This run uses the ASAP7 PDK with modified .lib files. The gates' delay, capacitance and power values were changed, so the results differ from those of the original ASAP7. The other PDK files (.lef, .gds, wire RC) are unchanged.

[src/rtl/servo_arb_pkg.sv]
// Shared encodings for servo_move_arbiter: FSM states, tracked position,
// move-counter width and default duty codes.
package servo_arb_pkg;

    localparam int CNT_W  = 27;
    localparam int DUTY_W = 10;

    localparam int DEF_DUTY_OPEN  = 68;
    localparam int DEF_DUTY_CLOSE = 20;
    localparam int DEF_DUTY_HOLD  = 45;

    typedef enum logic [1:0] {
        ST_IDLE,
        ST_MOVING,
        ST_SETTLE
    } arb_state_t;

    typedef enum logic [1:0] {
        POS_UNKNOWN = 2'b00,
        POS_OPEN    = 2'b01,
        POS_CLOSED  = 2'b10
    } pos_t;

    // Requested direction (1 = close, 0 = open) to the position it ends at.
    function automatic pos_t dir_to_pos(input logic dir);
        return dir ? POS_CLOSED : POS_OPEN;
    endfunction

endpackage

[src/rtl/servo_rr_arbiter.sv]
// Combinational round-robin pick: first requester strictly after `last`,
// wrapping to index 0.
module servo_rr_arbiter #(
    parameter int NUM_REQ = 4,
    parameter int IDX_W   = $clog2(NUM_REQ)
) (
    input  logic [NUM_REQ-1:0] req,
    input  logic [IDX_W-1:0]   last,
    output logic [NUM_REQ-1:0] winner,
    output logic               valid
);

    logic found;

    // Upper pass covers indices above the pointer, lower pass handles the wrap.
    always_comb begin
        winner = '0;
        found  = 1'b0;
        for (int unsigned i = 0; i < NUM_REQ; i++) begin
            if (!found && req[i] && (i > 32'(last))) begin
                winner[i] = 1'b1;
                found     = 1'b1;
            end
        end
        for (int unsigned i = 0; i < NUM_REQ; i++) begin
            if (!found && req[i]) begin
                winner[i] = 1'b1;
                found     = 1'b1;
            end
        end
        valid = |req;
    end

endmodule

[src/rtl/servo_move_arbiter.sv]
// Round-robin arbiter granting exclusive servo moves; drives duty code and tracks position.
// Optional SERVO_ARB_INPUT_FILTER_EN: 2-flop sync + 3-sample filter on req/req_dir (+4 cycles).
module servo_move_arbiter
    import servo_arb_pkg::*;
#(
    parameter int NUM_REQ     = 4,
    parameter int MOVE_CYCLES = 80000000,
    parameter int DUTY_OPEN   = DEF_DUTY_OPEN,
    parameter int DUTY_CLOSE  = DEF_DUTY_CLOSE,
    parameter int DUTY_HOLD   = DEF_DUTY_HOLD
) (
    input  logic               clk25mhz,
    input  logic               reset,
    input  logic [NUM_REQ-1:0] req,
    input  logic [NUM_REQ-1:0] req_dir,
    output logic [NUM_REQ-1:0] gnt,
    output logic [NUM_REQ-1:0] done,
    output logic               busy,
    output logic [DUTY_W-1:0]  duty_cycle,
    output logic [1:0]         pos
);

    localparam int IDX_W = $clog2(NUM_REQ);

    localparam logic [CNT_W-1:0]  CNT_LAST = CNT_W'(MOVE_CYCLES - 1);
    localparam logic [DUTY_W-1:0] OPEN_C   = DUTY_W'(DUTY_OPEN);
    localparam logic [DUTY_W-1:0] CLOSE_C  = DUTY_W'(DUTY_CLOSE);
    localparam logic [DUTY_W-1:0] HOLD_C   = DUTY_W'(DUTY_HOLD);

    logic [NUM_REQ-1:0] arb_req;
    logic [NUM_REQ-1:0] arb_dir;

`ifdef SERVO_ARB_INPUT_FILTER_EN
    logic [NUM_REQ-1:0] req_s1, req_s2, req_h1, req_h2;
    logic [NUM_REQ-1:0] dir_s1, dir_s2;

    always_ff @(posedge clk25mhz) begin
        if (reset) begin
            req_s1 <= '0;
            req_s2 <= '0;
            req_h1 <= '0;
            req_h2 <= '0;
            dir_s1 <= '0;
            dir_s2 <= '0;
        end else begin
            req_s1 <= req;
            req_s2 <= req_s1;
            req_h1 <= req_s2;
            req_h2 <= req_h1;
            dir_s1 <= req_dir;
            dir_s2 <= dir_s1;
        end
    end

    // The synchronizer output is the newest of the three filter samples.
    assign arb_req = req_s2 & req_h1 & req_h2;
    assign arb_dir = dir_s2;
`else
    assign arb_req = req;
    assign arb_dir = req_dir;
`endif

    arb_state_t         state, state_nxt;
    logic [CNT_W-1:0]   cnt, cnt_nxt;
    logic [NUM_REQ-1:0] gnt_nxt, done_nxt;
    logic               busy_nxt;
    logic [DUTY_W-1:0]  duty_nxt;
    logic [1:0]         pos_nxt;
    logic               dir_q, dir_nxt;
    logic [IDX_W-1:0]   last_idx, last_nxt;

    logic [NUM_REQ-1:0] win_onehot;
    logic               win_valid;
    logic [IDX_W-1:0]   win_idx;

    servo_rr_arbiter #(
        .NUM_REQ (NUM_REQ),
        .IDX_W   (IDX_W)
    ) u_rr (
        .req    (arb_req),
        .last   (last_idx),
        .winner (win_onehot),
        .valid  (win_valid)
    );

    always_comb begin
        win_idx = '0;
        for (int unsigned i = 0; i < NUM_REQ; i++) begin
            if (win_onehot[i]) win_idx = IDX_W'(i);
        end
    end

    always_ff @(posedge clk25mhz) begin
        if (reset) begin
            state      <= ST_IDLE;
            cnt        <= '0;
            gnt        <= '0;
            done       <= '0;
            busy       <= 1'b0;
            duty_cycle <= HOLD_C;
            pos        <= POS_UNKNOWN;
            dir_q      <= 1'b0;
            last_idx   <= IDX_W'(NUM_REQ - 1);
        end else begin
            state      <= state_nxt;
            cnt        <= cnt_nxt;
            gnt        <= gnt_nxt;
            done       <= done_nxt;
            busy       <= busy_nxt;
            duty_cycle <= duty_nxt;
            pos        <= pos_nxt;
            dir_q      <= dir_nxt;
            last_idx   <= last_nxt;
        end
    end

    always_comb begin
        state_nxt = state;
        cnt_nxt   = cnt;
        gnt_nxt   = gnt;
        dir_nxt   = dir_q;
        last_nxt  = last_idx;
        pos_nxt   = pos;

        // IDLE first grants, then on the following cycle routes on the latched direction.
        unique case (state)
            ST_IDLE: begin
                cnt_nxt = '0;
                if (gnt == '0) begin
                    if (win_valid) begin
                        gnt_nxt  = win_onehot;
                        dir_nxt  = |(arb_dir & win_onehot);
                        last_nxt = win_idx;
                    end
                end else if (dir_to_pos(dir_q) == pos) begin
                    state_nxt = ST_SETTLE;
                end else begin
                    state_nxt = ST_MOVING;
                end
            end
            ST_MOVING: begin
                if (cnt == CNT_LAST) state_nxt = ST_SETTLE;
                else                 cnt_nxt   = cnt + 1'b1;
            end
            ST_SETTLE: begin
                state_nxt = ST_IDLE;
                gnt_nxt   = '0;
            end
            default: begin
                state_nxt = ST_IDLE;
                gnt_nxt   = '0;
            end
        endcase

        // Outputs are registered against the state being entered.
        busy_nxt = (state_nxt != ST_IDLE);
        done_nxt = (state_nxt == ST_SETTLE) ? gnt_nxt : '0;
        duty_nxt = HOLD_C;
        if (state_nxt == ST_MOVING) duty_nxt = dir_nxt ? CLOSE_C : OPEN_C;
        if (state_nxt == ST_SETTLE) pos_nxt  = dir_to_pos(dir_nxt);
    end

endmodule

[config.mk]
export PLATFORM = asap7
export DESIGN_NAME = servo_move_arbiter
export DESIGN_NICKNAME = d
export VERILOG_FILES = /design/src/rtl/servo_arb_pkg.sv /design/src/rtl/servo_rr_arbiter.sv /design/src/rtl/servo_move_arbiter.sv
export SDC_FILE = /design/constraint.sdc
export NUM_CORES = 1
export LEC_CHECK = 0
export ABC_AREA = 1
export BC_NLDM_LIB_FILES = /design/modified/asap7sc7p5t_AO_RVT_FF_nldm_211120.lib /design/modified/asap7sc7p5t_INVBUF_RVT_FF_nldm_220122.lib /design/modified/asap7sc7p5t_OA_RVT_FF_nldm_211120.lib /design/modified/asap7sc7p5t_SIMPLE_RVT_FF_nldm_211120.lib /design/modified/asap7sc7p5t_SEQ_RVT_FF_nldm_220123.lib
export BUFFER_PORTS_ARGS = -buffer_cell BUFx2_ASAP7_75t_R
export CORE_UTILIZATION = 59
export CORNER = BC
export CTS_CLUSTER_DIAMETER = 8
export DETAILED_ROUTE_END_ITERATION = 8
export GPL_ROUTABILITY_DRIVEN = 0
export GPL_TIMING_DRIVEN = 1
export HOLD_SLACK_MARGIN = 5.0
export PLACE_DENSITY = 0.84
export SKIP_LAST_GASP = 1
export SLEW_MARGIN = 30
export SYNTH_ARGS = -nofsm -noshare
export SYNTH_HDL_FRONTEND = slang
export SYNTH_SLANG_ARGS = --single-unit
[constraint.sdc]
# times in ps, capacitances in fF
create_clock -name clk25mhz -period 186 [get_ports clk25mhz]
set_input_delay 9.3 -clock clk25mhz [delete_from_list [all_inputs] [get_ports clk25mhz]]
set_output_delay 9.3 -clock clk25mhz [all_outputs]
set_load 5 [all_outputs]
[asap7_excerpts/config.mk]
# Excerpt of asap7/config.mk
# A value set with ?= is a default, which the design's own settings replace.
export DONT_USE_CELLS          = *x1p*_ASAP7* *xp*_ASAP7*
export DONT_USE_CELLS          += SDF* ICG*
export MIN_ROUTING_LAYER       ?= M2
export MIN_CLK_ROUTING_LAYER   ?= M4
export MAX_ROUTING_LAYER       ?= M7
[asap7_excerpts/tech.lef]
# Excerpt of asap7/lef/asap7_tech_1x_201209.lef
LAYER M1
  TYPE ROUTING ;
  DIRECTION VERTICAL ;
  PITCH 0.036 ;
  WIDTH 0.018 ;
END M1
LAYER M2
  TYPE ROUTING ;
  DIRECTION HORIZONTAL ;
  WIDTH 0.018 ;
  PITCH 0.045 0.036 ;
END M2
LAYER M3
  TYPE ROUTING ;
  DIRECTION VERTICAL ;
  PITCH 0.036 ;
  WIDTH 0.018 ;
END M3
LAYER M4
  TYPE ROUTING ;
  DIRECTION HORIZONTAL ;
  PITCH 0.048 ;
  WIDTH 0.024 ;
END M4
LAYER M5
  TYPE ROUTING ;
  DIRECTION VERTICAL ;
  PITCH 0.048 ;
  WIDTH 0.024 ;
END M5
LAYER M6
  TYPE ROUTING ;
  DIRECTION HORIZONTAL ;
  PITCH 0.064 ;
  WIDTH 0.032 ;
END M6
LAYER M7
  TYPE ROUTING ;
  DIRECTION VERTICAL ;
  PITCH 0.064 ;
  WIDTH 0.032 ;
  TYPE ROUTING ;
  DIRECTION VERTICAL ;
END M7
# Excerpt of asap7/lef/asap7sc7p5t_28_R_1x_220121a.lef
SITE asap7sc7p5t
  CLASS CORE ;
  SIZE 0.054 BY 0.270 ;
END asap7sc7p5t
[asap7_excerpts/setRC.tcl]
# Excerpt of asap7/setRC.tcl
# kohm/um and fF/um, for estimates until the routed wires are extracted.
set_layer_rc -layer M2 -resistance 4.62311E-02 -capacitance 1.84542E-01
set_layer_rc -layer M3 -resistance 3.63251E-02 -capacitance 1.53955E-01
set_layer_rc -layer M4 -resistance 2.03083E-02 -capacitance 1.89434E-01
set_layer_rc -layer M5 -resistance 1.93005E-02 -capacitance 1.71593E-01
set_layer_rc -layer M6 -resistance 1.18619E-02 -capacitance 1.76146E-01
set_layer_rc -layer M7 -resistance 1.25311E-02 -capacitance 1.47030E-01
set_wire_rc -signal -resistance 3.23151E-02 -capacitance 1.73323E-01
set_wire_rc -clock -resistance 5.13971E-02 -capacitance 1.44549E-01
[asap7_excerpts/modified/cells.lib]
/* modified .lib: these are not the original PDK's values */
/* Excerpt of the modified library that the flow read. Cells: for some kinds of gate, the type with
   the most total area after synthesis (run 1). Some cells of the worst setup path after synthesis
   (run 1) are included. Delay tables are given for some arcs of that path, cut to the rows and
   columns near its slews and loads. Further tables are examples, with their first few index points
   only. All files have the units and conditions of the first. Other cells, attributes and tables
   are omitted. */
/* /design/modified/asap7sc7p5t_AO_RVT_FF_nldm_211120.lib (modified) */
library (asap7sc7p5t_AO_RVT_FF_nldm_211120) {
  delay_model : table_lookup;
  capacitive_load_unit (1,ff);
  leakage_power_unit : "1pW";
  time_unit : "1ps";
  voltage_unit : "1V";
  nom_voltage : 0.77;
  lu_table_template (delay_template_7x7_x1) {
    variable_1 : input_net_transition;
    variable_2 : total_output_net_capacitance;
  }
  power_lut_template (power_template_7x7_x1) {
    variable_1 : input_transition_time;
    variable_2 : total_output_net_capacitance;
  }
  cell (AOI21x1_ASAP7_75t_R) {
    area : 0.11664;
    leakage_power () {
      value : 96.9511;
    }
    pin (Y) {
      direction : output;
      function : "(!A1 * !B) + (!A2 * !B)";
      timing () {
        related_pin : "A2";
        timing_sense : negative_unate;
        timing_type : combinational;
        cell_rise (delay_template_7x7_x1) {
          index_1 ("5, 10, 20, 40");
          index_2 ("5.76, 11.52, 23.04");
          values ( \
            "13.0883, 22.4242, 41.0884", \
            "13.868, 23.2449, 41.893", \
            "15.4515, 24.8148, 43.4532", \
            "18.383, 27.9002, 46.4524" \
          );
        }
      }
      internal_power () {
        related_pin : "B";
        when : "(!A1 * !A2)";
        rise_power (power_template_7x7_x1) {
          index_1 ("5, 10, 20");
          index_2 ("0.36, 0.72");
          values ( \
            "0.30856, 0.313103", \
            "0.303367, 0.305888", \
            "0.3074, 0.308302" \
          );
        }
      }
    }
    pin (A1) {
      direction : input;
      capacitance : 1.45055;
    }
    pin (A2) {
      direction : input;
      capacitance : 1.27503;
    }
    pin (B) {
      direction : input;
      capacitance : 1.4527;
    }
  }
}
/* /design/modified/asap7sc7p5t_INVBUF_RVT_FF_nldm_220122.lib (modified) */
library (asap7sc7p5t_INVBUF_RVT_FF_nldm_211120) {
  lu_table_template (delay_template_7x7_x1) {
    variable_1 : input_net_transition;
    variable_2 : total_output_net_capacitance;
  }
  cell (BUFx2_ASAP7_75t_R) {
    area : 0.0729;
    leakage_power () {
      value : 104.374;
    }
    pin (Y) {
      direction : output;
      function : "A";
      timing () {
        related_pin : "A";
        timing_sense : positive_unate;
        timing_type : combinational;
        cell_rise (delay_template_7x7_x1) {
          index_1 ("20, 40, 80");
          index_2 ("5.76, 11.52");
          values ( \
            "15.7406, 20.9381", \
            "18.2848, 23.5319", \
            "21.6438, 26.8521" \
          );
        }
      }
    }
    pin (A) {
      direction : input;
      capacitance : 0.773236;
    }
  }
  cell (INVx1_ASAP7_75t_R) {
    area : 0.04374;
    leakage_power () {
      value : 43.0534;
    }
    pin (Y) {
      direction : output;
      function : "!A";
      timing () {
        related_pin : "A";
        timing_sense : negative_unate;
        timing_type : combinational;
        cell_rise (delay_template_7x7_x1) {
          index_1 ("5, 10, 20");
          index_2 ("0.72, 1.44");
          values ( \
            "4.42733, 6.11076", \
            "5.68724, 7.54427", \
            "7.47025, 9.93696" \
          );
        }
      }
    }
    pin (A) {
      direction : input;
      capacitance : 0.868319;
    }
  }
}
/* /design/modified/asap7sc7p5t_OA_RVT_FF_nldm_211120.lib (modified) */
library (asap7sc7p5t_OA_RVT_FF_nldm_211120) {
  lu_table_template (delay_template_7x7_x1) {
    variable_1 : input_net_transition;
    variable_2 : total_output_net_capacitance;
  }
  cell (OAI21x1_ASAP7_75t_R) {
    area : 0.11664;
    leakage_power () {
      value : 79.6699;
    }
    pin (Y) {
      direction : output;
      function : "(!A1 * !A2) + (!B)";
      timing () {
        related_pin : "A1";
        timing_sense : negative_unate;
        timing_type : combinational;
        cell_rise (delay_template_7x7_x1) {
          index_1 ("5, 10, 20");
          index_2 ("0.72, 1.44, 2.88");
          values ( \
            "6.25176, 7.82283, 10.8625", \
            "7.48621, 9.03263, 12.0816", \
            "9.54636, 11.4591, 14.7251" \
          );
        }
      }
    }
    pin (A1) {
      direction : input;
      capacitance : 1.85881;
    }
    pin (A2) {
      direction : input;
      capacitance : 1.61838;
    }
    pin (B) {
      direction : input;
      capacitance : 2.06833;
    }
  }
}
/* /design/modified/asap7sc7p5t_SIMPLE_RVT_FF_nldm_211120.lib (modified) */
library (asap7sc7p5t_SIMPLE_RVT_FF_nldm_250407) {
  lu_table_template (delay_template_7x7) {
    variable_1 : input_net_transition;
    variable_2 : total_output_net_capacitance;
  }
  power_lut_template (power_template_7x7) {
    variable_1 : input_transition_time;
    variable_2 : total_output_net_capacitance;
  }
  cell (AND2x2_ASAP7_75t_R) {
    area : 0.08748;
    cell_leakage_power : 76.7672;
    leakage_power () {
      value : 76.7672;
    }
    pin (Y) {
      direction : output;
      function : "(A * B)";
      timing () {
        related_pin : "A";
        timing_sense : positive_unate;
        timing_type : combinational;
        cell_rise (delay_template_7x7) {
          index_1 ("5, 10, 20");
          index_2 ("1.44, 2.88");
          values ( \
            "10.8483, 12.7058", \
            "11.5723, 13.4281", \
            "12.8646, 14.7302" \
          );
        }
      }
    }
    pin (A) {
      direction : input;
      capacitance : 0.831325;
    }
    pin (B) {
      direction : input;
      capacitance : 0.848206;
    }
  }
  cell (NAND2x1_ASAP7_75t_R) {
    area : 0.08748;
    cell_leakage_power : 54.7671;
    leakage_power () {
      value : 54.7671;
    }
    pin (Y) {
      direction : output;
      function : "(!A) + (!B)";
      timing () {
        related_pin : "A";
        timing_sense : negative_unate;
        timing_type : combinational;
        cell_rise (delay_template_7x7) {
          index_1 ("10, 20, 40");
          index_2 ("0.72, 1.44, 2.88");
          values ( \
            "7.51518, 9.12656, 12.2614", \
            "9.83544, 11.7527, 15.0112", \
            "13.194, 15.6581, 19.9038" \
          );
        }
      }
      internal_power () {
        related_pin : "B";
        rise_power (power_template_7x7) {
          index_1 ("5, 10");
          index_2 ("0.72, 1.44, 2.88");
          values ( \
            "0.266762, 0.291657, 0.314435", \
            "0.243302, 0.264902, 0.290024" \
          );
        }
      }
    }
    pin (A) {
      direction : input;
      capacitance : 1.45662;
    }
    pin (B) {
      direction : input;
      capacitance : 1.45874;
    }
  }
  cell (NOR2x1_ASAP7_75t_R) {
    area : 0.08748;
    cell_leakage_power : 52.7538;
    leakage_power () {
      value : 52.7538;
    }
    pin (Y) {
      direction : output;
      function : "(!A * !B)";
    }
    pin (A) {
      direction : input;
      capacitance : 1.07855;
    }
    pin (B) {
      direction : input;
      capacitance : 1.09315;
    }
  }
  cell (NOR2x2_ASAP7_75t_R) {
    area : 0.1458;
    pin (Y) {
      direction : output;
      function : "(!A * !B)";
      timing () {
        related_pin : "A";
        timing_sense : negative_unate;
        timing_type : combinational;
        cell_fall (delay_template_7x7) {
          index_1 ("10, 20");
          index_2 ("1.44, 2.88");
          values ( \
            "8.44666, 10.2645", \
            "10.7156, 13.02" \
          );
        }
      }
    }
    pin (A) {
      direction : input;
      capacitance : 2.08723;
    }
    pin (B) {
      direction : input;
      capacitance : 2.20431;
    }
  }
  cell (OR2x2_ASAP7_75t_R) {
    area : 0.08748;
    cell_leakage_power : 95.0511;
    leakage_power () {
      value : 95.0511;
    }
    pin (Y) {
      direction : output;
      function : "(A) + (B)";
      timing () {
        related_pin : "A";
        timing_sense : positive_unate;
        timing_type : combinational;
        cell_rise (delay_template_7x7) {
          index_1 ("5, 10, 20");
          index_2 ("1.44, 2.88");
          values ( \
            "11.8555, 13.8104", \
            "13.1509, 15.1007", \
            "15.5923, 17.542" \
          );
        }
      }
    }
    pin (A) {
      direction : input;
      capacitance : 0.671719;
    }
    pin (B) {
      direction : input;
      capacitance : 0.669289;
    }
  }
  cell (TIEHIx1_ASAP7_75t_R) {
    area : 0.04374;
    cell_leakage_power : 0.769713;
    leakage_power () {
      value : 0.769713;
    }
    pin (H) {
      direction : output;
      function : "1";
    }
  }
  cell (XOR2x2_ASAP7_75t_R) {
    area : 0.16038;
    cell_leakage_power : 124.599;
    leakage_power () {
      value : 124.599;
    }
    pin (Y) {
      direction : output;
      function : "(A * !B) + (!A * B)";
      timing () {
        related_pin : "A";
        timing_sense : non_unate;
        timing_type : combinational;
        cell_rise (delay_template_7x7) {
          index_1 ("5, 10, 20");
          index_2 ("1.44, 2.88, 5.76");
          values ( \
            "17.3685, 19.3123, 22.6213", \
            "18.4717, 20.4187, 23.727", \
            "20.3905, 22.339, 25.6494" \
          );
        }
      }
    }
    pin (A) {
      direction : input;
      capacitance : 1.3842;
    }
    pin (B) {
      direction : input;
      capacitance : 1.50362;
    }
  }
}
/* /design/modified/asap7sc7p5t_SEQ_RVT_FF_nldm_220123.lib (modified) */
library (asap7sc7p5t_SEQ_RVT_FF_nldm_220123) {
  lu_table_template (delay_template_7x7) {
    variable_1 : input_net_transition;
    variable_2 : total_output_net_capacitance;
  }
  power_lut_template (passive_power_template_7x1) {
    variable_1 : input_transition_time;
  }
  cell (DFFHQNx1_ASAP7_75t_R) {
    area : 0.2916;
    leakage_power () {
      value : 105.489;
    }
    pin (QN) {
      direction : output;
      function : "IQN";
      timing () {
        related_pin : "CLK";
        timing_sense : non_unate;
        timing_type : rising_edge;
        cell_rise (delay_template_7x7) {
          index_1 ("5, 10");
          index_2 ("2.88, 5.76, 11.52");
          values ( \
            "35.3023, 42.8691, 56.1145", \
            "36.5799, 44.1637, 57.42" \
          );
        }
      }
    }
    pin (CLK) {
      direction : input;
      capacitance : 0.657733;
      internal_power () {
        when : "(!D * !QN)";
        fall_power (passive_power_template_7x1) {
          index_1 ("5, 10, 20");
          values ( \
            "0.496358, 0.492351, 0.488785" \
          );
        }
      }
    }
    pin (D) {
      direction : input;
      capacitance : 0.782901;
    }
    ff (IQN,IQNN) {
      clocked_on : "CLK";
      next_state : "!D";
    }
  }
}
The following results are with the modified .lib, not the original.
# Use of the excerpt's cells after synthesis (run 1)
# synth_cells_by_type
cell,n,area_um2
DFFHQNx1,46,13.414
AOI21x1,40,4.666
NAND2x1,42,3.674
AND2x2,39,3.412
NOR2x1,32,2.799
INVx1,48,2.100
BUFx2,12,0.875
OR2x2,7,0.612
NOR2x2,4,0.583
OAI21x1,5,0.583
XOR2x2,1,0.160
TIEHIx1,1,0.044
other types (18),94,10.002
all cells,371,42.924

# Worst setup path after synthesis (run 1), arc by arc
# Ideal clock, no wire load.
# synth_path_start
path_kind,register -> register
launch_clock_arrival_ps,0.0
# synth_arcs
cell,pins,edges,in_slew_ps,fanout,load_cap_fF,cell_delay_ps
DFFHQNx1,CLK to QN,rise to rise,0.0,4,5.85,41.8
NOR2x2,B to Y,rise to fall,35.2,5,5.98,19.4
NAND2x1,A to Y,fall to rise,23.2,1,1.09,11.4
NOR2x1,B to Y,rise to fall,12.3,2,3.81,15.5
NAND2x2,B to Y,fall to rise,23.3,1,2.02,9.5
NOR2x2,A to Y,rise to fall,10.6,2,2.55,10.0
AOI21x1,A2 to Y,fall to rise,11.7,7,6.22,14.9
BUFx2,A to Y,rise to rise,28.0,10,7.76,18.6
AO21x1,A1 to Y,rise to rise,17.5,1,0.83,9.4
AND2x2,A to Y,rise to rise,5.6,1,0.78,10.1
# synth_capture
arrival_time_ps,160.5
required_ps,173.7
setup_slack_ps,13.2

The following results are with the modified .lib, not the original.
==> metrics, run 1 <==
result of the run finished clean; Avg Vias per Cell 6.40; leakage power of the design around 28 nW; die width roughly 11 um; number of sinks handled by clock tree synthesis 46; kind of critical path reg2reg; insertion delay to the later sink of the worst-skew pair just over 30 ps; number of cell rows 31; setup repair after global routing missed its margin no; worst IR drop on VDD between 8 and 9 mV; count of state elements after synthesis between 40 and 50; slowest cell on the critical path DFFHQNx1; count of maximum capacitance violations 0; mean post-synth cell area 0.116 sq um; global routing usage summed across all routing layers between 8 and 9%; count of pins over their slew limit 0; slew at the pin closest to its max-slew limit roughly 84 ps; die outline area between 100 and 150 sq um; WL M3 400 um; clock transition at the registers of the reported paths about 25 ps; Yosys cell types 30; startpoint kind of the worst setup timing path flop; CTS root buf BUFx2; global-route wire length before repair around 1300 um; upper clock frequency limit 5750 MHz; pin count of the biggest net entering global routing 24; fraction of layout cells with a size suffix above 1 29.8%; initial core utilization about three fifths; M2 WL ~280 um; leftover overflow at the end of global routing 0; number of I/O port buffers 25; number of diodes 0; CTS buffer count 5; WP data arrival approximately 200 ps; class of the tightest hold or removal check in2reg; CP peak stage delay about 44 ps; router iterations before antenna repair 2; Synth area leader DFFHQNx1; Hold Slack a little over 7 ps; clock tree from TritonCTS done; endpoint kind of the worst setup timing path flop; critical path fanouts, max 12; iteration-0 DRC count of the detailed router between 50 and 60; htree depth 2; Post-CTS Resized 0; share of the clock period used by the worst path after layout 93.5%; combined area of all synthesized cells roughly 43 sq um; quantity of hold-fixing buffers added after cts 6; cells after synthesis 371; Boundary Pins 31; area added between synthesis and finish 13.4%; YS warnings 1; total DRC errors in the routed layout 0; height of the die between 10 and 15 um; final hold vios 0; detailed placement HPWL about 600 um; final setup vio count 0; maximum root-to-sink buffer count 2; CP required 215 ps; total vias in the final route roughly 3100; Sum Neg Setup Slack 0 ps; routed wire length ~760 um; crit-path cells NOR2x2, AND2x4, AND2x4, NAND2x2, NOR2x2, AOI21x1, INVx2, NAND2x1, AOI21x1; relative max-transition margin about three quarters; Clock Skews roughly 4.2 ps; floorplan core area around 71 sq um; Layout Nets 428; fraction of synthesized cell area taken by the top area cell type a little under a third; Min Clock Period, post-route ~170 ps; max layer used M5; Final ANT Viol Nets 0; post-CTS setup-driven buffer insertion count 0; launch point of the critical path cnt[0]; share of the yosys chip area belonging to registers a little under a third; beginning of the worst register-to-register path cnt[0]; Area contributors post-synth DFFHQNx1 (31%), AOI21x1 (11%), NAND2x1 (8.6%), AND2x2 (7.9%), NOR2x1 (6.5%); number of global-route vias before repair 2966; start point of the worst min-delay path req_dir[0]; average routed wire per standard cell around 1.6 um; power density normalized to cell area between 20000 and 30000 nW/um^2; routed length on M4 around 60 um
-- Yosys cell counts --
library cell and n:
NAND2x1 42, BUFx6f 1, INVx2 5, INVx1 48
BUFx3 1, TIELOx1 1, DFFHQNx1 46, AND2x4 2
OR4x1 3, NAND2x2 1, AOI22x1 1, AND4x1 3
OAI21x1 5, XOR2x2 1, OA21x2 3, AO31x2 3
NAND3x1 9, AND3x1 24, TIEHIx1 1, NOR2x2 4
NOR2x1 32, AO22x1 1, AO211x2 1, AOI21x1 40
OR3x1 1, BUFx2 12, AOI211x1 3, OR2x2 7
AO21x1 31, AND2x2 39
-- critical path: cells and delay by family, from the launching register on --
kind,cells,cell delay (ps)
AND/OR/NAND/NOR,6,78
flip-flops,1,44
buffers and inverters,1,25
AO/OA/AOI/OAI,2,18
-- worst paths after layout --
path | endpoint | slack (ps) | cells after the start
max | cnt[24] | 12 | 9
min | pos[1] | 7 | 5
max reg2reg | cnt[24] | 12 | 9
min reg2reg | cnt[7] | 33 | 1
-- placed cells by master (no fill, tap or decap), types with 9 or more instances in the layout --
master | Yosys | final
BUFx2 | 12 | 36
NOR2x1 | 32 | 32
NAND2x1 | 42 | 42
AND3x1 | 24 | 24
AND2x2 | 39 | 39
AO21x1 | 31 | 31
INVx1 | 48 | 48
BUFx3 | 1 | 19
AOI21x1 | 40 | 40
DFFHQNx1 | 46 | 46
NAND3x1 | 9 | 9
-- cells by family after synthesis --
| group | Yosys count | share of synthesized area, % |
|---|---|---|
| xor+xnor | 1 | 0.374 |
| simple gates | 167 | 36.7 |
| flops | 46 | 31.3 |
| other cells | 2 | 0.204 |
| buf+inv | 67 | 8.15 |
| compound gates | 88 | 23.3 |
-- routing by layer --
layer / vias to the layer above / track usage, %
M7: - / 0
M6: 0 / 0
M5: 0 / 2.37
M4: 25 / 2.24
M3: 133 / 19.6
M2: 1645 / 18.0
M1: 1275 / -
-- power breakdown --
part | switching (mW) | total (mW) | internal (mW)
Clock | 0.153 | 0.257 | 0.104
Combinational | 0.408 | 0.617 | 0.209
Sequential | 0.0443 | 0.359 | 0.315
-- registers in the layout, summed over array words and instances (netlist names) --
register,count
cnt,27
done,4
gnt,4
duty_cycle,3
last_idx,2
pos,2
state,2
busy,1
dir_q,1
-- area by class of cell --
class / count / area [sq um]
flip-flops and latches: 46 / 13.4
clock buffers: 7 / 0.773
repair buffers: 51 / 4.07
tie cells: 5 / 0.219
clock inverters: 1 / 0.0875
well taps: 62 / 1.81
multi-input cells: 256 / 25.9
fillers: 392 / 22.3
inverters: 53 / 2.39
-- metrics by stage --
step                setup WS [ps]  total power, mW  utilization (%)  instance area [sq um]  std cells
floorplan                    13.2            0.878                -                   43.1        374
global placement             14.8            0.964             66.8                   47.4        467
detailed placement           11.2            0.970             66.8                   47.4        467
CTS                          14.1             1.24             68.6                   48.7        481
global route                 7.59             1.27             68.6                   48.7        481
finish                       12.2             1.23             68.6                   48.7        481
(Power assumes the default switching activity.)
==> run 2, diff against run 1 <==
--- a/config.mk
+++ b/config.mk
@@ -5,7 +5,7 @@
 export SDC_FILE = /design/constraint.sdc
 export NUM_CORES = 1
 export LEC_CHECK = 0
-export ABC_AREA = 1
+export ABC_AREA = 0
 export BC_NLDM_LIB_FILES = /design/modified/asap7sc7p5t_AO_RVT_FF_nldm_211120.lib /design/modified/asap7sc7p5t_INVBUF_RVT_FF_nldm_220122.lib /design/modified/asap7sc7p5t_OA_RVT_FF_nldm_211120.lib /design/modified/asap7sc7p5t_SIMPLE_RVT_FF_nldm_211120.lib /design/modified/asap7sc7p5t_SEQ_RVT_FF_nldm_220123.lib
 export BUFFER_PORTS_ARGS = -buffer_cell BUFx2_ASAP7_75t_R
 export CORE_UTILIZATION = 59
@@ -14,8 +14,8 @@
 export DETAILED_ROUTE_END_ITERATION = 8
 export GPL_ROUTABILITY_DRIVEN = 0
 export GPL_TIMING_DRIVEN = 1
-export HOLD_SLACK_MARGIN = 5.0
-export PLACE_DENSITY = 0.84
+export HOLD_SLACK_MARGIN = 2.0
+export PLACE_DENSITY = 0.85
 export SKIP_LAST_GASP = 1
 export SLEW_MARGIN = 30
 export SYNTH_ARGS = -nofsm -noshare
The following results are with the modified .lib, not the original.
==> run 2 against run 1 <==
Clock power shrank 19%. Power is 11% lower. Non-clock buffer count is 12 higher. Worst hold slack worse by 3.9 ps. Clock-buffer cell count is 2 lower. Setup slack got worse by 9.6 ps. Cell area fell by 12%. Fmax down 5.2%. Synthesized cell count decreased by 20%. First-iteration DRC count is 55% lower.
==> metrics, run 2 <==
number of global-route vias before repair 2539 (-14%); result of the run finished clean; Main synth FF type DFFHQNx1; clock transition at the registers of the reported paths 27 ps (about the same); Layout Nets 359 (-16%); number of diodes 0 (unchanged); most frequent cells after synthesis DFFHQNx1 (46), INVx1 (43), AND2x2 (22); pin count of the biggest net entering global routing 19 (-21%); fill cell instance count of the final layout 315 (-20%); insertion delay to the later sink of the worst-skew pair 32 ps (about the same); # placed instances 395 (-15%); Synth area leader DFFHQNx1; slowest cell on the critical path OR5x1; count of maximum capacitance violations 0 (unchanged); cell area reported after detailed placement 42.0 sq um (-11%); leftover overflow at the end of global routing 0 (unchanged); average routed wire per standard cell 1.61 um (+2.2%); router iterations before antenna repair 3 (+1); WP data arrival 206 ps (+3 ps); relative max-transition margin 81.4% (+7.7 points); Largest Register cnt; CTS root buf BUFx2; post-route standard cell area excluding fillers 43.0 sq um (-12%); critical path fanouts, max 7 (-5); Boundary Pins 31 (unchanged); mean post-synth cell area 0.125 sq um (+7.9%); number of sinks handled by clock tree synthesis 46 (unchanged); number of I/O port buffers 25 (unchanged); count of pins over their slew limit 0 (unchanged); CP peak stage delay 39 ps (-5 ps); Post-Place Setup Slack 5.04 ps (-6.12 ps); fraction of layout cells with a size suffix above 1 41.4% (+12 points); share of the clock period used by the worst path after layout 98.6% (+5.1 points); maximum root-to-sink buffer count 2 (unchanged); share of the yosys chip area belonging to registers 36.2% (+4.9 points); class of the tightest hold or removal check in2reg; detailed placement HPWL 505 um (-16%); floorplan core area 61.7 sq um (-13%); non-filler cells, final 408 (-15%); Bufs and invs on worst path 1 (unchanged); total vias in the final route 2636 (-14%); die width 9.93 um (-5.7%); Reg area 13.4 sq um (+0.22%); endpoint kind of the worst setup timing path flop; worst IR drop on VDD 7.21 mV (-12%); clock tree from TritonCTS done; area taken by multi-input logic gates 19.9 sq um (-23%); top library cells by usage in the layout, fill and taps aside DFFHQNx1 (44), INVx1 (43), BUFx2 (35); leading cell type in the layout, fill and taps excluded DFFHQNx1; combined area of all synthesized cells 37.1 sq um (-14%); area added between synthesis and finish 16.1%; kind of critical path reg2reg; Min Clock Period, post-route 183 ps (+9.56 ps); Clock Skews 4.49 ps (+0.287 ps); YS warnings 1 (unchanged); largest registers cnt (27), done (4), gnt (4); power consumption 1.10 mW (-11%); CP required 209 ps (-7 ps); die outline area 98.5 sq um (-11%); height of the die 9.93 um (-5.7%); routed wire length 656 um (-13%); Yosys cell types 42 (+40%); CTS buffer count 5 (unchanged); number of cell rows 29 (-6.5%); cell with the most instances after synthesis DFFHQNx1; global routing usage summed across all routing layers 8.38% (-0.41 points); Area contributors post-synth DFFHQNx1 (36%), AND2x2 (5.2%), INVx1 (5.1%), XNOR2x2 (3.9%), NAND2x1 (3.8%); upper clock frequency limit 5450 MHz (-5.2%); final hold vios 0 (unchanged); final setup vio count 0 (unchanged); fraction of registers with async set/reset 0% (unchanged); cell family with most CP delay simple AND/OR/NAND/NOR gates; cells after synthesis 297 (-20%); Final ANT Viol Nets 0 (unchanged); power density normalized to cell area 25500 nW/um^2 (+0.68%); Largest register FFs 27 (unchanged); Avg Vias per Cell 6.46 (+0.96%); count of state elements after synthesis 46 (unchanged); initial core utilization 60.0% (-0.45 points); global-route wire length before repair 1070 um (-15%); leakage power of the design 27.0 nW (-5.0%); startpoint kind of the worst setup timing path flop; fraction of synthesized cell area taken by the top area cell type 36.2% (+4.9 points); htree depth 2 (unchanged); final worst setup slack 2.61 ps (-9.56 ps); iteration-0 DRC count of the detailed router 26 (-55%); total DRC errors in the routed layout 0 (unchanged); crit-path cells OR5x1, OR4x1, OA31x2, BUFx3, OR2x2, OA21x2, OAI21x1; setup repair after global routing missed its margin yes; post-CTS setup-driven buffer insertion count 0 (unchanged); slew at the pin closest to its max-slew limit 59.4 ps (-24.7 ps)
run 2: worst paths after layout:
| kind | start | to | slack [ps] | cells past startpoint |
|---|---|---|---|---|
| worst max-delay path | cnt[4] | cnt[14] | 3 | 7 |
| worst max register to register | cnt[4] | cnt[14] | 3 | 7 |
| worst min register to register | cnt[21] | cnt[21] | 38 | 1 |
| worst min-delay path | req[0] | gnt[0] | 3 | 4 |
run 2: power breakdown:
| group | leakage [nW] | internal, mW | switching [mW] | total [mW] |
|---|---|---|---|---|
| sequential | 5.30 | 0.309 | 0.0378 | 0.347 |
| combinational | 21.2 | 0.190 | 0.352 | 0.543 |
| clock | 0.498 | 0.0462 | 0.161 | 0.207 |
| total | 27.0 | 0.546 | 0.551 | 1.10 |
run 2: cell type report:
| type | count | area share [%] |
|---|---|---|
| repair buffers | 63 | 12.1 |
| clock buffers | 5 | 0.847 |
| tie cells | 5 | 0.508 |
| inverters | 44 | 4.54 |
| multi-input cells | 184 | 46.3 |
| well taps | 58 | 3.93 |
| clock inverters | 3 | 0.576 |
| flip-flops and latches | 46 | 31.2 |
run 2: cells by family after synthesis:
logic type | after synthesis | synth area share [%]
DFF | 46 | 36.2
AOI/OAI and AO/OA | 62 | 19.6
xor gates and xnor gates | 9 | 3.89
and+or+nand+nor | 113 | 30.3
buffers and inverters | 65 | 9.83
other | 2 | 0.236
run 2: what timing repair did:
item	CTS	global route
gates resized for setup	0	1
hold endpoints to repair	9	0
endpoints found under the setup margin	0	3
hold buffers	5	0
run 2: metal layers:
metal	track usage (%)	vias to the layer above	wire length, um
M7	0	-	0
M6	0	0	0
M5	2.72	0	20
M4	2.36	25	50
M3	18.2	136	340
M2	17.2	1383	244
M1	-	1092	-
run 2: per-stage QoR:
step                hold slack, ps  setup TNS (ps)  utilization (%)
floorplan                     7.42           -11.5                -
global placement              25.6               0             68.1
detailed placement            25.5               0             68.1
CTS                           2.76               0             69.7
global route                  3.48           -1.76             69.7
finish                        3.29               0             69.7
run 2: worst min-delay path: stages:
cell and delay, ps:
BUFx2 9, AND4x1 8, AO21x1 8, AND2x2 10
==> run 3, diff against run 2 <==
==> constraint.sdc (replaced) <==
# times in ps, capacitances in fF
create_clock -name clk25mhz -period 190 [get_ports clk25mhz]
set_input_delay 9.5 -clock clk25mhz [delete_from_list [all_inputs] [get_ports clk25mhz]]
set_output_delay 9.5 -clock clk25mhz [all_outputs]
set_load 5 [all_outputs]
The following results are with the modified .lib, not the original.
==> run 3 against run 2 <==
Final cell count fell by 0.98%. Clock skew up 0.39 ps. Fmax shrank 1.7%. Wire length fell by 0.15%. Sequential share of layout area grew 0.22 points. Flip-flop and latch count unchanged. Cell area down 0.71%. Largest power group unchanged.
==> metrics, run 3 (synthesis gave the netlist of run 2 again) <==
total vias in the final route 2655 (+0.72%); iteration-0 DRC count of the detailed router 66 (+150%); average routed wire per standard cell 1.62 um (+0.84%); FF-to-FF path depth 7 (unchanged); setup repair after global routing missed its margin no; critical path capture point cnt[24]; Largest Register cnt; worst IR drop on VDD 7.79 mV (+8.0%); router iterations before antenna repair 3 (unchanged); Avg Vias per Cell 6.57 (+1.7%); startpoint kind of the worst setup timing path flop; height of the die 9.93 um (unchanged); CTS buffer count 5 (unchanged); slowest cell on the critical path DFFHQNx2; CTS root buf BUFx2; upper clock frequency limit 5360 MHz (-1.7%); slew at the pin closest to its max-slew limit 59.6 ps (+0.196 ps); post-CTS setup-driven buffer insertion count 0 (unchanged); clock transition at the registers of the reported paths 29 ps (+3 ps); area taken by multi-input logic gates 19.9 sq um (about the same); maximum root-to-sink buffer count 2 (unchanged); final hold vios 0 (unchanged); Bufs and invs on worst path 1 (unchanged); global-route wire length before repair 1080 um (+0.28%); number of diodes 0 (unchanged); pin count of the biggest net entering global routing 19 (unchanged); WP data arrival 211 ps (+5 ps); fill cell instance count of the final layout 338 (+7.3%); beginning of the worst register-to-register path cnt[0]; minimum setup slack among reg-to-reg paths 3 ps (about the same); endpoint kind of the worst setup timing path flop; Clock Skews 4.88 ps (+0.395 ps); routed wire length 655 um (-0.15%); crit-path cells OR5x1, OR4x1, OA31x2, BUFx6f, NAND3x1, XNOR2x2, AND2x2; Hold Slack 3.45 ps (+0.162 ps); die width 9.93 um (unchanged); kind of critical path reg2reg; initial core utilization 60.0% (unchanged); CP required 215 ps (+6 ps); Largest register FFs 27 (unchanged); Final ANT Viol Nets 0 (unchanged); floorplan core area 61.7 sq um (unchanged); total DRC errors in the routed layout 0 (unchanged); CP peak stage delay 39 ps (about the same); top library cells by usage in the layout, fill and taps aside DFFHQNx1 (44), INVx1 (43), BUFx2 (35); number of cell rows 29 (unchanged); launch point of the critical path cnt[0]; Boundary Pins 31 (unchanged); # placed instances 391 (-1.0%); leading cell type in the layout, fill and taps excluded DFFHQNx1; number of sinks handled by clock tree synthesis 46 (unchanged); class of the tightest hold or removal check in2reg; logic depth of the worst setup path including buffers 7 (unchanged); largest registers cnt (27), done (4), gnt (4); cell family with most CP delay simple AND/OR/NAND/NOR gates; cell area reported after detailed placement 41.7 sq um (-0.83%); Layout Nets 355 (-1.1%); critical path fanouts, max 14 (+7); power density normalized to cell area 25400 nW/um^2 (-0.47%); global routing usage summed across all routing layers 8.36% (-0.019 points); result of the run finished clean; non-filler cells, final 404 (-0.98%); relative max-transition margin 81.4% (about the same); leftover overflow at the end of global routing 0 (unchanged); number of I/O port buffers 25 (unchanged); clock tree from TritonCTS done; share of the clock period used by the worst path after layout 98.2% (-0.44 points); die outline area 98.5 sq um (unchanged); Min Clock Period, post-route 187 ps (+3.11 ps); area added between synthesis and finish 15.3%; count of maximum capacitance violations 0 (unchanged); share of the core filled with cells in the final layout 69.2% (-0.50 points); number of global-route vias before repair 2518 (-0.83%); insertion delay to the later sink of the worst-skew pair 33 ps (about the same); post-route standard cell area excluding fillers 42.7 sq um (-0.71%); fraction of layout cells with a size suffix above 1 40.5% (-0.97 points); Reg area 13.4 sq um (unchanged); leakage power of the design 26.5 nW (-1.8%); detailed placement HPWL 507 um (+0.42%); htree depth 2 (unchanged); count of pins over their slew limit 0 (unchanged); final setup vio count 0 (unchanged); power consumption 1.08 mW (-1.2%); endpoint of the worst register-to-register path cnt[24]
## run 3: changes by cell type in the layout (fill, tap and decap cells not counted), sizes merged
cell	change
BUF	-4
## run 3: per-layer routing
layer / global-route usage (%) / vias to the layer above / wire, um
M6: 0 / 0 / 0
M7: 0 / - / 0
M2: 17.4 / 1419 / 241
M4: 2.15 / 25 / 54
M5: 2.72 / 0 / 22
M1: - / 1084 / -
M3: 18.1 / 127 / 336
## run 3: worst min-delay path by stage
| stage | startpoint | endpoint | slack, ps | cells after the start |
|---|---|---|---|---|
| after floorplan | reset | state[0] | 8 | 1 |
| after global placement | reset | cnt[6] | 27 | 2 |
| after detailed placement | reset | cnt[6] | 26 | 2 |
| after CTS | req[0] | gnt[0] | 2 | 4 |
| after global routing | req[0] | gnt[0] | 3 | 4 |
| final | req[0] | gnt[0] | 3 | 4 |
## run 3: where the power goes
part,internal [mW],switching (mW),leakage [nW]
combinational,0.181,0.341,20.7
clock,0.0474,0.169,0.584
sequential,0.303,0.0415,5.30
total,0.532,0.552,26.5
## run 3: per-stage QoR
| step | TNS, ps | worst slack, ps |
|---|---|---|
| 6_report | 0 | 3.50 |
| 3_5_place_dp | 0 | 7.36 |
| 5_1_grt | 0 | 1.68 |
| 2_1_floorplan | -0.433 | -0.413 |
| 3_3_place_gp | 0 | 10.3 |
| 4_1_cts | 0 | 7.84 |
## run 3: worst reg2reg max path, stage delays in order, from the launching register on
cell	delay (ps)
DFFHQNx2	39
OR5x1	36
OR4x1	28
OA31x2	17
BUFx6f	11
NAND3x1	21
XNOR2x2	17
AND2x2	10
## run 3: area by class of cell
class                           instances  share of cell area [%]
Timing Repair Buffer                   59                    11.3
Tie cell                                5                   0.512
Clock inverter                          3                   0.716
Multi-Input combinational cell        184                    46.6
Clock buffer                            5                   0.853
Tap cell                               58                    3.96
Inverter                               44                    4.57
Sequential cell                        46                    31.5
## run 3: repair_timing
action | 4_1_cts | 5_1_grt
gates resized for setup | 0 | 0
hold endpoints to repair | 9 | 0
hold buffers | 5 | 0
